**config.mk**
```make
export PLATFORM = asap7
export DESIGN_NAME = id_fetch_ctrl
export DESIGN_NICKNAME = d
export VERILOG_FILES = /design/src/rtl/id_fetch_ctrl.sv
export SDC_FILE = /design/constraint.sdc
export NUM_CORES = 1
export LEC_CHECK = 0
export ABC_AREA = 0
export BUFFER_PORTS_ARGS = -buffer_cell BUFx2_ASAP7_75t_R
export CORE_MARGIN = 0.75
export CORE_UTILIZATION = 35
export CORNER = TC
export DETAILED_ROUTE_END_ITERATION = 8
export SYNTH_ARGS = -nofsm -noshare
export SYNTH_HDL_FRONTEND = slang
export SYNTH_SLANG_ARGS = --single-unit
```
**constraint.sdc**
```tcl
# times in ps, capacitances in fF
create_clock -name clk -period 990 [get_ports clk]
set_input_delay 99 -clock clk [delete_from_list [all_inputs] [get_ports clk]]
set_output_delay 99 -clock clk [all_outputs]
set_load 1 [all_outputs]
```
**src/rtl/id_fetch_ctrl.sv**
```systemverilog
// rtl/id_fetch_ctrl.sv - IF/ID register with hazard freeze, branch flush and event counters.
// Optional macro ID_FETCH_FORWARDING_EN: non-branch hazards reduce to load-use only.
module id_fetch_ctrl (
  input  logic        clk,
  input  logic        rst,
  input  logic [31:0] if_pc,
  input  logic [31:0] if_instruction,
  input  logic [31:0] rs_val,
  input  logic [31:0] rt_val,
  input  logic [4:0]  ex_dest,
  input  logic        ex_wb_en,
  input  logic        ex_mem_read,
  input  logic [4:0]  mem_dest,
  input  logic        mem_wb_en,
  output logic        freez,
  output logic        br_taken,
  output logic [31:0] br_offset,
  output logic [31:0] id_pc,
  output logic [31:0] id_instruction,
  output logic        id_valid,
  output logic [15:0] stall_cnt,
  output logic [15:0] flush_cnt
);

  localparam logic [5:0] OP_RTYPE = 6'd0;
  localparam logic [5:0] OP_BEQ   = 6'd4;
  localparam logic [5:0] OP_BNE   = 6'd5;
  localparam logic [5:0] OP_SW    = 6'd43;

  typedef enum logic [1:0] {
    RUN   = 2'd0,
    STALL = 2'd1,
    FLUSH = 2'd2
  } state_t;

  state_t state;
  state_t state_next;

  logic [5:0]  opcode;
  logic [4:0]  rs;
  logic [4:0]  rt;
  logic [15:0] imm;
  logic        is_beq;
  logic        is_bne;
  logic        is_branch;
  logic        uses_rt;
  logic        src_ex;
  logic        src_mem;
  logic        wb_hazard;
  logic        load_use;
  logic        data_hazard;
  logic        hazard;
  logic        br_cond;
  logic        hold_ifid;
  logic        bubble_ifid;

  assign opcode = id_instruction[31:26];
  assign rs     = id_instruction[25:21];
  assign rt     = id_instruction[20:16];
  assign imm    = id_instruction[15:0];

  assign is_beq    = (opcode == OP_BEQ);
  assign is_bne    = (opcode == OP_BNE);
  assign is_branch = is_beq | is_bne;
  assign uses_rt   = (opcode == OP_RTYPE) | is_beq | is_bne | (opcode == OP_SW);

  // Register 0 is hardwired, so it never creates a dependency.
  assign src_ex  = ((rs != 5'd0) && (rs == ex_dest)) ||
                   (uses_rt && (rt != 5'd0) && (rt == ex_dest));
  assign src_mem = ((rs != 5'd0) && (rs == mem_dest)) ||
                   (uses_rt && (rt != 5'd0) && (rt == mem_dest));

  assign wb_hazard = (src_ex & ex_wb_en) | (src_mem & mem_wb_en);
  assign load_use  = src_ex & ex_mem_read;

`ifdef ID_FETCH_FORWARDING_EN
  assign data_hazard = load_use;
`else
  assign data_hazard = wb_hazard | load_use;
`endif

  // Branches compare raw register-file values in ID, so they cannot use forwarding.
  assign hazard = data_hazard | (is_branch & (wb_hazard | load_use));

  assign freez     = id_valid & hazard;
  assign br_cond   = (is_beq & (rs_val == rt_val)) | (is_bne & (rs_val != rt_val));
  assign br_taken  = id_valid & ~freez & br_cond;
  assign br_offset = id_valid ? {{16{imm[15]}}, imm} : 32'd0;

  always_ff @(posedge clk) begin
    if (!rst) begin
      state <= RUN;
    end else begin
      state <= state_next;
    end
  end

  always_comb begin
    state_next = RUN;
    if (freez) begin
      state_next = STALL;
    end else if (br_taken) begin
      state_next = FLUSH;
    end
  end

  always_comb begin
    hold_ifid   = 1'b0;
    bubble_ifid = 1'b0;
    case (state_next)
      STALL:   hold_ifid   = 1'b1;
      FLUSH:   bubble_ifid = 1'b1;
      default: ;
    endcase
  end

  always_ff @(posedge clk) begin
    if (!rst) begin
      id_pc          <= 32'd0;
      id_instruction <= 32'd0;
      id_valid       <= 1'b0;
      stall_cnt      <= 16'd0;
      flush_cnt      <= 16'd0;
    end else begin
      if (hold_ifid) begin
        if (stall_cnt != 16'hFFFF) begin
          stall_cnt <= stall_cnt + 16'd1;
        end
      end else if (bubble_ifid) begin
        // All-zero instruction decodes as an R-type nop on r0: no branch, no hazard.
        id_pc          <= if_pc;
        id_instruction <= 32'd0;
        id_valid       <= 1'b0;
        if (flush_cnt != 16'hFFFF) begin
          flush_cnt <= flush_cnt + 16'd1;
        end
      end else begin
        id_pc          <= if_pc;
        id_instruction <= if_instruction;
        id_valid       <= 1'b1;
      end
    end
  end

  always_ff @(posedge clk) begin
    if (rst && (state == FLUSH)) begin
      assert (!id_valid) else $error("IF/ID not a bubble after flush");
    end
  end

endmodule

```
# Word level (Yosys, flattened, before mapping)
# Cells that the tools add are included.
dict set report totals {
  in_bits 143
  output_inout_bits 131
  ff_bits 97
  wordCells 58
}
dict set report op_classes {
  bitwise 19
  reduce_logical 12
  n_eq_ne 13
  n_mux 7
  n_addsub 2
}
# op count
set ops {}
lappend ops {{2-to-1 mux 32 bit} 2}
lappend ops {{adder 16 x 1 -> 16 bit, second input constant} 2}
lappend ops {{== test 32 bit} 1}
lappend ops {{!= test 16 bit, second input constant} 2}
lappend ops {{!= test 32 bit} 1}
lappend ops {{== test 5 bit} 4}
lappend ops {{== test 6 x 3 -> 1 bit, second input constant} 2}
lappend ops {{nonzero test 5 bit} 2}
lappend ops {{AND 1 bit} 9}
lappend ops {{bitwise OR 1 bit} 8}
lappend ops {{== test 6 bit, second input constant} 1}
lappend ops {{zero test 6 bit} 1}
lappend ops {{logical AND 1 bit} 5}
lappend ops {{2-to-1 mux 2 bit} 2}
lappend ops {{2-to-1 mux 1 bit} 3}
lappend ops {{AND reduction 3 bit} 1}
lappend ops {{== test 2 x 1 -> 1 bit, second input constant} 1}
lappend ops {{== test 2 bit, second input constant} 1}
lappend ops {{logical OR 1 bit} 2}
lappend ops {{NOT 1 bit} 2}
lappend ops {{AND reduction 2 bit} 1}

# Depth between registers and ports, before layout
# Gate-level depths: netlist of run 1.
dict set report logic_depth {
  depth_word 22
  mapped_depth 10
  ltp_nobuf 8
}

# Worst setup path before layout of run 1
# OpenSTA, ideal clock, no wires.
dict set report synth_timing {
  path_type {input to output}
  startpoint {input rs_val[13]}
  endpoint {output br_taken}
  t_required_ps 891.0
  arrival_ps 319.9
  path_buffers 1
  path_slack_ps 571.1
  cell_stages 8
  path_cell_list {XNOR2x2 AND4x1 AND5x1 AND4x1 XNOR2x2 AND2x2 AND3x1 BUFx2}
}
dict set report synth_via {
  elab_chain_len 4
  elab_cells_between_ends 6
  cone_classes {eq/ne (2); bitwise (4)}
}
# element line_no
set synth_lines {}
lappend synth_lines {{start: declaration} 8} ;# input logic [31:0] rs_val,
lappend synth_lines {{== test 32 bit / != test 32 bit (equally long branches)} 86} ;# assign br_cond = (is_beq & (rs_val == rt_val)) | (is_bne & (rs_val != rt_val));
lappend synth_lines {{AND 1 bit} 86}
lappend synth_lines {{bitwise OR 1 bit *} 86}
lappend synth_lines {{AND 1 bit *} 87} ;# assign br_taken = id_valid & ~freez & br_cond;
lappend synth_lines {{end: declaration} 16} ;# output logic br_taken,
# Mark *: on every way between the ends. The rest lies on a longest branch, timed or not.

# Worst setup path in the final report of run 1
dict set report layout_timing {
  startpoint {register id_instruction[25]}
  endpoint {output freez}
}
dict set report layout_via {
  elab_chain_len 9
  elab_cells_between_ends 15
  cone_classes {eq/ne (2); bitwise (8); reduce/logical (5)}
}
# element line_no
set layout_lines {}
lappend layout_lines {{start: declaration} 19} ;# output logic [31:0] id_instruction,
lappend layout_lines {{start signal: assignment} 139} ;# id_instruction <= if_instruction;
lappend layout_lines {{== test 5 bit (tied with other cells)} 68} ;# assign src_ex = ((rs != 5'd0) && (rs == ex_dest)) ||
lappend layout_lines {{logical AND 1 bit (on tied branches)} {68, 70}}
lappend layout_lines {{logical OR 1 bit (on tied branches)} {68, 70}}
lappend layout_lines {{AND 1 bit} 73} ;# assign wb_hazard = (src_ex & ex_wb_en) | (src_mem & mem_wb_en);
lappend layout_lines {{bitwise OR 1 bit} 73}
lappend layout_lines {{bitwise OR 1 bit *} {79, 83}}
lappend layout_lines {{AND 1 bit} 83} ;# assign hazard = data_hazard | (is_branch & (wb_hazard | load_use));
lappend layout_lines {{bitwise OR 1 bit *} 83}
lappend layout_lines {{AND 1 bit *} 85} ;# assign freez = id_valid & hazard;
lappend layout_lines {{end: declaration} 15} ;# output logic freez,
# Marked as above.

==> impl_metrics.py, run 1 <==
metrics = {
    "outcome": {
        "run_status": "complete, no violations",
    },
    "yosys": {
        "synth_area_per_cell_um2": 0.128,
        "synth_area_um2": 72.1,
        "yosys_register_bits": 97,
        "yosysWarnings": 1,
        "synth_cells": 564,
        "synthArstFlopShare": 0,
        "synth.net_count": 707,
        "synth-seq-area-share": 0.392,
        "postSynth.topFlopCell": "DFFHQNx1_ASAP7_75t_R",
        "synth.distinct_cells": 33,
    },
    "drt": {
        "drc_violations_left": 0,
        "detail_route.first_pass.iterations": 4,
        "post_drt_antenna_nets": 0,
        "wl_per_cell_um": 2.07,
        "vias": 5988,
        "routed_wirelength_um": 1880,
        "route.detailed.vias_per_inst": 6.59,
        "drtIter0Drc": 147,
    },
    "pwr": {
        "power.density_cell_area_nw_per_um2": 2710,
        "netSwitchingFraction": 0.259,
        "int_power_mw": 0.187,
        "seq_power_share": 0.498,
        "power.switching_mw": 0.0655,
        "total_power_mw": 0.253,
        "clock_power_share": 0.297,
        "peakVddDrop_uv": 653,
        "combinationalPowerShare": 0.205,
        "p_leak_nw": 80.7,
    },
    "clock_tree": {
        "cts_tree": "done",
        "cts_root_buffer_type": "BUFx4_ASAP7_75t_R",
        "cts_hold_repair.buffers": 0,
        "clk_transition_reported_paths_ps": 30,
        "cts_setup_buffers": 0,
        "number_of_buffers_created_by_cts": 9,
        "cts-htree-levels": 3,
        "cts.path.max_buffers": 2,
        "clock_sink_count": 97,
        "post_cts_resized": 0,
        "insertion_delay_ps": 67,
    },
    "setup_path": {
        "critical_path_peak_fanout": 39,
        "crit_arrival_ps": 463,
        "worst_setup_path_end_kind": "output pin",
        "worst-setup-path-type": "reg2out",
        "worst_path_largest_cell_delay_ps": 116,
        "crit_path_top_delay_cell": "NOR2x1_ASAP7_75t_R",
        "critical_path.cell_chain": "XOR2x2, AND4x1, AO32x1, AOI22x1, BUFx3, NOR2x1, BUFx2",
        "worst_setup_path_start_kind": "flop",
        "cp_data_required_time_ps": 891,
    },
    "place": {
        "hpwlAfterDp_um": 1440,
        "gp_routability_congestion": 0.568,
        "post-place-ws_ps": 452,
        "port_buffers": 273,
    },
    "timing": {
        "setup_viol": 0,
        "layout_min_cycle_time_ps": 562,
        "final_max_slew_violation_count": 0,
        "min_period_over_period": 0.567,
        "finalHoldWorstSlack_ps": 48.1,
        "worst_slew_pin_slew_ps": 270,
        "finalSetupTns_ps": 0,
        "final-hold-violation-count": 0,
        "clock.fmax_mhz": 1780,
        "grt_setup_unrepaired": "false",
        "setup_slack_ps": 428,
        "max-slew-margin-rel": 0.156,
        "fin_worst_skew_ps": 6.30,
    },
    "global_routing": {
        "grt_pass1_vias": 6023,
        "track_usage": 0.0888,
        "pin_count_of_the_biggest_net_entering_global_routing": 100,
        "wire_length_of_the_first_global_routing_pass_um": 2870,
        "globalRoute.totalOverflow": 0,
    },
    "finish": {
        "syn_to_final_growth_pct": 29.3,
        "layout-drive-gt1-share": 0.512,
        "layout.filler_cells": 1039,
        "final_nets": 942,
        "n_antenna_cell": 0,
    },
    "floorplanning": {
        "die_h_um": 15.9,
        "core-area_um2": 201,
        "core.rowCount": 52,
        "die-area_um2": 251,
        "fp.dieW_um": 15.9,
        "floorplan.initialDensity": 0.359,
        "io-pin-count": 274,
    },
    "hold_path": {
        "min-delay-path-class": "in2reg",
    },
    "run": {
        "maxCapViolCount": 0,
    },
}
-- power groups by stage --
| stage | Sequential, mW | Combinational, mW | Clock [mW] |
|---|---|---|---|
| floorplan | 0.129 | 0.0330 | 0 |
| global placement | 0.131 | 0.0517 | 0 |
| detailed placement | 0.131 | 0.0522 | 0 |
| CTS | 0.126 | 0.0524 | 0.0764 |
| global route | 0.126 | 0.0547 | 0.0795 |
| finish | 0.126 | 0.0519 | 0.0751 |
-- path summary, 6_finish.rpt --
kind	start	end	slack, ps	cells after the start
worst max-delay path	id_instruction[25]	freez	428	7
worst min-delay path	if_instruction[12]	id_instruction[12]	48	2
worst max register to register	id_instruction[25]	id_pc[22]	506	8
worst min register to register	stall_cnt[13]	stall_cnt[13]	63	1
-- metrics by stage --
stage,cell area (um^2),utilization,std cells
floorplan,72.1,-,564
global placement,91.2,0.454,892
detailed placement,91.2,0.454,892
CTS,93.2,0.464,908
global route,93.2,0.464,908
finish,93.2,0.464,908
-- cell usage in the layout (no fill, tap or decap), drive strengths merged, types with 14 or more instances in the layout --
master | netlist | final
OR3 | 42 | 42
XOR2 | 20 | 20
NOR2 | 23 | 23
AO32 | 34 | 34
INV | 103 | 105
XNOR2 | 36 | 36
OA211 | 38 | 38
DFFHQN | 97 | 97
AND3 | 30 | 30
BUF | 52 | 290
NAND2 | 14 | 14
-- sequential cells by signal, indices dropped and copies added, names as in the netlist --
register,count
flush_cnt,16
id_pc,32
stall_cnt,16
id_valid,1
id_instruction,32
-- layer usage --
metal	GRT usage	routed length, um	vias up
M7	0	0	-
M6	0	0	0
M5	0.0379	135	0
M4	0.0458	262	126
M3	0.172	818	482
M2	0.181	662	3013
M1	-	-	2367
-- worst max-delay path: cells and delay by family (launching register included) --
family,cells,cell delay (ps)
flip-flops,1,70
buffers and inverters,2,91
AND/OR/NAND/NOR,2,145
XOR/XNOR,1,41
AO/OA/AOI/OAI,2,40
-- cell families after synthesis --
group,count (synthesis),share of synthesized area
buffers and inverters,155,0.120
XOR/XNOR,56,0.125
AO/OA/AOI/OAI,105,0.169
flip-flops,97,0.392
AND/OR/NAND/NOR,151,0.194
-- area by class of cell --
| type | instances | area (um^2) | area share |
|---|---|---|---|
| sequential | 97 | 28.3 | 0.304 |
| inverter | 103 | 4.51 | 0.0483 |
| timing repair buffer | 276 | 20.2 | 0.216 |
| clock buffer | 14 | 1.82 | 0.0196 |
| multi-input combinational | 312 | 35.2 | 0.378 |
| clock inverter | 2 | 0.190 | 0.00203 |
| tap | 104 | 3.03 | 0.0325 |
-- synth_stat cells, drive strengths merged, types with 3 or more instances --
library cell,n,share of area
DFFHQN,97,0.39
NOR2,23,0.028
NAND2,14,0.017
OA21,4,0.0057
AO21,13,0.016
INV,103,0.062
BUF,52,0.057
AND3,30,0.036
OR2,4,0.0049
AND4,8,0.011
OR3,42,0.052
AO32,34,0.055
AND5,8,0.013
OR5,3,0.0049
XNOR2,36,0.080
OR4,8,0.012
OA211,38,0.061
OAI21,7,0.011
AND2,9,0.011
XOR2,20,0.044
No activity file was read; power rests on OpenSTA's default activity.
==> run 2: changes to the inputs <==
Settings changed: PLACE_DENSITY set to 0.66.
Clock period 990 ps to 465 ps, I/O delays scaled along.
==> impl_metrics.py, run 2 (synthesized netlist as in run 1, its figures left out) <==
metrics = {
    "outcome": {
        "run_status": "complete, no violations",
    },
    "setup_path": {
        "worst_setup_path_end_kind": "output pin",
        "worst_path_largest_cell_delay_ps": 70,
        "timing.critical_path.max_delay_family": "buffers and inverters",
        "critical_path.n_buffers_inverters": 2,
        "worst-setup-path-type": "reg2out",
        "cp_data_required_time_ps": 419,
        "r2r-end": "flush_cnt[10]",
        "crit_path_top_delay_cell": "DFFHQNx1_ASAP7_75t_R",
        "worst-r2r-setup-slack_ps": 68,
        "critical_path.startpoint": "id_instruction[25]",
        "worst_setup_path_start_kind": "flop",
        "critical_path_peak_fanout": 40,
        "rr_startpoint": "id_instruction[25]",
        "critical_path.cell_chain": "XOR2x2, AND4x1, AO32x1, AOI22x1, NOR2x2, BUFx4, BUFx2",
        "crit_arrival_ps": 382,
        "reg2reg_depth": 10,
    },
    "run": {
        "maxCapViolCount": 0,
    },
    "drt": {
        "wl_per_cell_um": 1.92,
        "m3_length_um": 796,
        "post_drt_antenna_nets": 0,
        "drtIter0Drc": 133,
        "detail_route.first_pass.iterations": 3,
        "routed_wirelength_um": 1830,
        "vias": 6021,
        "wirelength_m2_um": 669,
        "m4_length_um": 248,
        "route.detailed.vias_per_inst": 6.31,
        "drc_violations_left": 0,
    },
    "finish": {
        "final_common_cell": "BUFx2_ASAP7_75t_R",
        "syn_to_final_growth_pct": 35.1,
        "reg_top3": "id_instruction: 32 flops, id_pc: 32 flops",
        "layout-drive-gt1-share": 0.540,
        "final_nets": 988,
        "n_antenna_cell": 0,
        "final_cell_mix": "BUFx2_ASAP7_75t_R, INVx1_ASAP7_75t_R, DFFHQNx1_ASAP7_75t_R, OR3x1_ASAP7_75t_R, OA211x2_ASAP7_75t_R",
        "layout.filler_cells": 1060,
    },
    "floorplanning": {
        "fp.dieW_um": 15.9,
        "die-area_um2": 251,
        "io-pin-count": 274,
        "core-area_um2": 201,
        "floorplan.initialDensity": 0.359,
        "die_h_um": 15.9,
        "core.rowCount": 52,
    },
    "clock_tree": {
        "number_of_buffers_created_by_cts": 9,
        "insertion_delay_ps": 67,
        "cts.path.max_buffers": 2,
        "clk_transition_reported_paths_ps": 34,
        "cts-htree-levels": 3,
        "cts_root_buffer_type": "BUFx4_ASAP7_75t_R",
        "cts_tree": "done",
        "clock_sink_count": 97,
    },
    "pwr": {
        "combinationalPowerShare": 0.211,
        "p_leak_nw": 85.3,
        "netSwitchingFraction": 0.265,
        "int_power_mw": 0.416,
        "peakVddDrop_uv": 1570,
        "clock_power_share": 0.320,
        "power.density_cell_area_nw_per_um2": 5810,
        "seq_power_share": 0.469,
        "power.switching_mw": 0.150,
    },
    "global_routing": {
        "pin_count_of_the_biggest_net_entering_global_routing": 98,
        "wire_length_of_the_first_global_routing_pass_um": 2780,
        "grt_pass1_vias": 5811,
        "track_usage": 0.0864,
        "globalRoute.totalOverflow": 0,
    },
    "place": {
        "post-place-ws_ps": 71.5,
        "port_buffers": 273,
        "gp_routability_congestion": 0.544,
        "hpwlAfterDp_um": 1380,
    },
    "timing": {
        "fin_worst_skew_ps": 5.34,
        "max-slew-margin-rel": 0.271,
        "min_period_over_period": 0.922,
        "final-hold-violation-count": 0,
        "worst_slew_pin_slew_ps": 233,
        "layout_min_cycle_time_ps": 429,
        "finalSetupTns_ps": 0,
        "final_max_slew_violation_count": 0,
        "clock.fmax_mhz": 2330,
        "setup_viol": 0,
        "setup_slack_ps": 36.2,
        "grt_setup_unrepaired": "false",
    },
    "hold_path": {
        "timing.hold.worst_endpoint": "id_pc[30]",
        "min_from": "if_pc[30]",
        "min_delay_path_depth": 2,
        "min-delay-path-class": "in2reg",
    },
}
run 2: power by group through the flow:
stage | logic (mW) | registers, mW | clock network [mW]
floorplan | 0.0703 | 0.274 | 0
global placement | 0.113 | 0.276 | 0
detailed placement | 0.113 | 0.276 | 0
CTS | 0.118 | 0.265 | 0.185
global route | 0.125 | 0.266 | 0.192
finish | 0.119 | 0.265 | 0.181
run 2: metal layers:
layer,global-route usage,part of all wire,vias to the layer above
M7,0,0,-
M6,0,0,0
M5,0.0321,0.065,2
M4,0.0504,0.14,134
M3,0.160,0.43,398
M2,0.183,0.36,3028
M1,-,-,2459
run 2: how the worst max path moves through the flow:
stage	to	slack (ps)	cells after the start
floorplan	stall_cnt[10]	110	9
global placement	freez	71	7
detailed placement	stall_cnt[2]	72	8
CTS	freez	10	7
global route	freez	13	7
finish	freez	36	7
run 2: area by class of cell:
class	instances	area (um^2)	share of cell area
clock buffers	12	1.91	0.0196
repair buffers	322	23.7	0.244
multi-input cells	312	35.3	0.362
clock inverters	4	0.656	0.00674
flip-flops and latches	97	28.3	0.291
well taps	104	3.03	0.0311
inverters	103	4.51	0.0463
run 2: what timing repair did:
| item | 4_1_cts | 5_1_grt |
|---|---|---|
| pin swaps | 0 | 1 |
| setup endpoints to repair | 1 | 1 |
| gates cloned | 0 | 0 |
| hold buffers | 32 | 8 |
| setup buffers | 0 | 2 |
| resized for setup | 2 | 0 |
| hold endpoints to repair | 32 | 8 |
run 2: through the flow:
| step | power, mW | hold slack (ps) | instance area [um^2] | util | instances |
|---|---|---|---|---|---|
| 6_report | 0.566 | 5.52 | 97.4 | 0.485 | 954 |
| 5_1_grt | 0.584 | 0.330 | 97.4 | 0.485 | 954 |
| 4_1_cts | 0.569 | 2.17 | 96.6 | 0.481 | 944 |
| 3_5_place_dp | 0.389 | 61.4 | 91.7 | 0.456 | 896 |
| 3_3_place_gp | 0.389 | 62.2 | 91.7 | 0.456 | 896 |
| 2_1_floorplan | 0.345 | 53.5 | 72.1 | - | 564 |
==> run 3: changes to the inputs <==
Settings changed: CAP_MARGIN set to 20, CTS_BUF_LIST set to BUFx8_ASAP7_75t_R, SLEW_MARGIN set to 10.
==> impl_metrics.py, run 3 (synthesized netlist as in run 1, its figures left out) <==
metrics = {
    "run": {
        "maxCapViolCount": 0,
    },
    "hold_path": {
        "min-delay-path-class": "in2reg",
    },
    "finish": {
        "syn_to_final_growth_pct": 30.8,
        "reg_top3": "id_instruction: 32 flops, id_pc: 32 flops",
        "layout.filler_cells": 1067,
        "post-route-cell-area_um2": 94.3,
        "n_antenna_cell": 0,
        "layout-drive-gt1-share": 0.516,
        "finalCoreUtilization": 0.469,
        "final_cell_mix": "BUFx2_ASAP7_75t_R, INVx1_ASAP7_75t_R, DFFHQNx1_ASAP7_75t_R, OR3x1_ASAP7_75t_R, OA211x2_ASAP7_75t_R",
        "seqCellArea_um2": 28.3,
        "multi_input_area_um2": 35.3,
        "final_nets": 946,
        "final_common_cell": "BUFx2_ASAP7_75t_R",
    },
    "clock_tree": {
        "clock_sink_count": 97,
        "cts_tree": "done",
        "insertion_delay_ps": 56,
        "cts_hold_repair.buffers": 0,
        "clk_transition_reported_paths_ps": 23,
        "cts_root_buffer_type": "BUFx8_ASAP7_75t_R",
        "number_of_buffers_created_by_cts": 9,
        "cts.path.max_buffers": 2,
        "cts-htree-levels": 3,
    },
    "floorplanning": {
        "die-area_um2": 251,
        "io-pin-count": 274,
        "core.rowCount": 52,
        "core-area_um2": 201,
        "floorplan.initialDensity": 0.359,
        "fp.dieW_um": 15.9,
        "die_h_um": 15.9,
    },
    "drt": {
        "detail_route.first_pass.iterations": 4,
        "wl_per_cell_um": 1.97,
        "wirelength_m2_um": 663,
        "vias": 5875,
        "route.detailed.vias_per_inst": 6.44,
        "post_drt_antenna_nets": 0,
        "routed_wirelength_um": 1800,
        "drtIter0Drc": 148,
        "m4_length_um": 260,
        "drc_violations_left": 0,
        "m3_length_um": 747,
    },
    "pwr": {
        "power.density_cell_area_nw_per_um2": 5900,
        "p_leak_nw": 82.1,
        "peakVddDrop_uv": 1820,
    },
    "setup_path": {
        "timing.critical_path.max_delay_family": "buffers and inverters",
        "crit_arrival_ps": 388,
        "worst-setup-path-type": "reg2out",
        "worst_path_largest_cell_delay_ps": 68,
        "critical_path_peak_fanout": 40,
        "critical_path.n_buffers_inverters": 2,
        "crit_path_top_delay_cell": "DFFHQNx1_ASAP7_75t_R",
        "worst_setup_path_end_kind": "output pin",
        "worst_setup_path_start_kind": "flop",
        "cp_data_required_time_ps": 419,
        "critical_path.cell_chain": "XOR2x2, AND4x1, AO32x1, AOI22x1, NOR2x2, BUFx4, BUFx2",
    },
    "timing": {
        "max-slew-margin-rel": 0.265,
        "worst_slew_pin_slew_ps": 235,
        "final_max_slew_violation_count": 0,
        "final-hold-violation-count": 0,
        "min_period_over_period": 0.934,
        "fin_worst_skew_ps": 4.10,
        "grt_setup_unrepaired": "false",
        "finalSetupTns_ps": 0,
        "layout_min_cycle_time_ps": 434,
        "clock.fmax_mhz": 2300,
        "setup_viol": 0,
    },
    "outcome": {
        "run_status": "complete, no violations",
    },
    "global_routing": {
        "gr-usage-m4": 0.0533,
        "grt_util_m2": 0.181,
        "track_usage": 0.0845,
        "use_m3": 0.150,
        "globalRoute.totalOverflow": 0,
        "pin_count_of_the_biggest_net_entering_global_routing": 98,
        "wire_length_of_the_first_global_routing_pass_um": 2720,
        "grt_pass1_vias": 5607,
        "grt_most_used_layer": "M2",
    },
    "place": {
        "hpwlAfterDp_um": 1380,
        "detailed_place.area_um2": 91.7,
        "gp_routability_congestion": 0.544,
        "port_buffers": 273,
    },
}
-- run 3: changes by cell type in the layout (fill, tap and decap cells not counted) --
cell	before	now
BUFx24_ASAP7_75t_R	2	0
BUFx4f_ASAP7_75t_R	1	0
BUFx8_ASAP7_75t_R	0	10
BUFx2_ASAP7_75t_R	313	273
BUFx3_ASAP7_75t_R	6	4
BUFx4_ASAP7_75t_R	10	1
INVx4_ASAP7_75t_R	0	2
-- run 3: timing repair --
item	in CTS	in global routing
gates resized for setup	0	2
setup buffers	0	0
endpoints found under the setup margin	0	1
-- run 3: cell type report --
class / count / area share
clock buffer: 10 / 0.0186
clock inverter: 6 / 0.00881
inverter: 103 / 0.0478
multi-input combinational: 312 / 0.374
sequential: 97 / 0.300
tap: 104 / 0.0322
timing repair buffer: 280 / 0.219
-- run 3: metrics by stage --
stage | total power, mW | hold WS (ps) | worst slack (ps) | std cells
after global placement | 0.389 | 62.2 | 71.1 | 896
after global routing | 0.574 | 4.66 | 6.13 | 912
final | 0.556 | 7.23 | 30.6 | 912
after detailed placement | 0.389 | 61.4 | 71.5 | 896
after floorplan | 0.345 | 53.5 | 110 | 564
after CTS | 0.561 | 6.31 | 12.3 | 912
-- run 3: layer usage --
metal  part of all wire  vias to the layer above
M7                    0                        -
M6                    0                        0
M5                0.072                        2
M4                 0.14                      142
M3                 0.42                      414
M2                 0.37                     2942
M1                    -                     2375
-- run 3: final timing paths --
kind                            from           endpoint  slack (ps)  cells past startpoint
setup / recovery  id_instruction[21]              freez          31                      7
hold / removal     if_instruction[7]  id_instruction[7]           7                      2
setup reg to reg        stall_cnt[0]      stall_cnt[10]          70                      8
hold reg to reg        stall_cnt[13]      stall_cnt[13]          61                      1
-- run 3: report_power, final --
part | leakage, nW | switching, mW | internal [mW] | total [mW]
combinational | 57.1 | 0.0465 | 0.0661 | 0.113
clock | 3.15 | 0.0958 | 0.0814 | 0.177
sequential | 21.9 | 0.00822 | 0.258 | 0.266
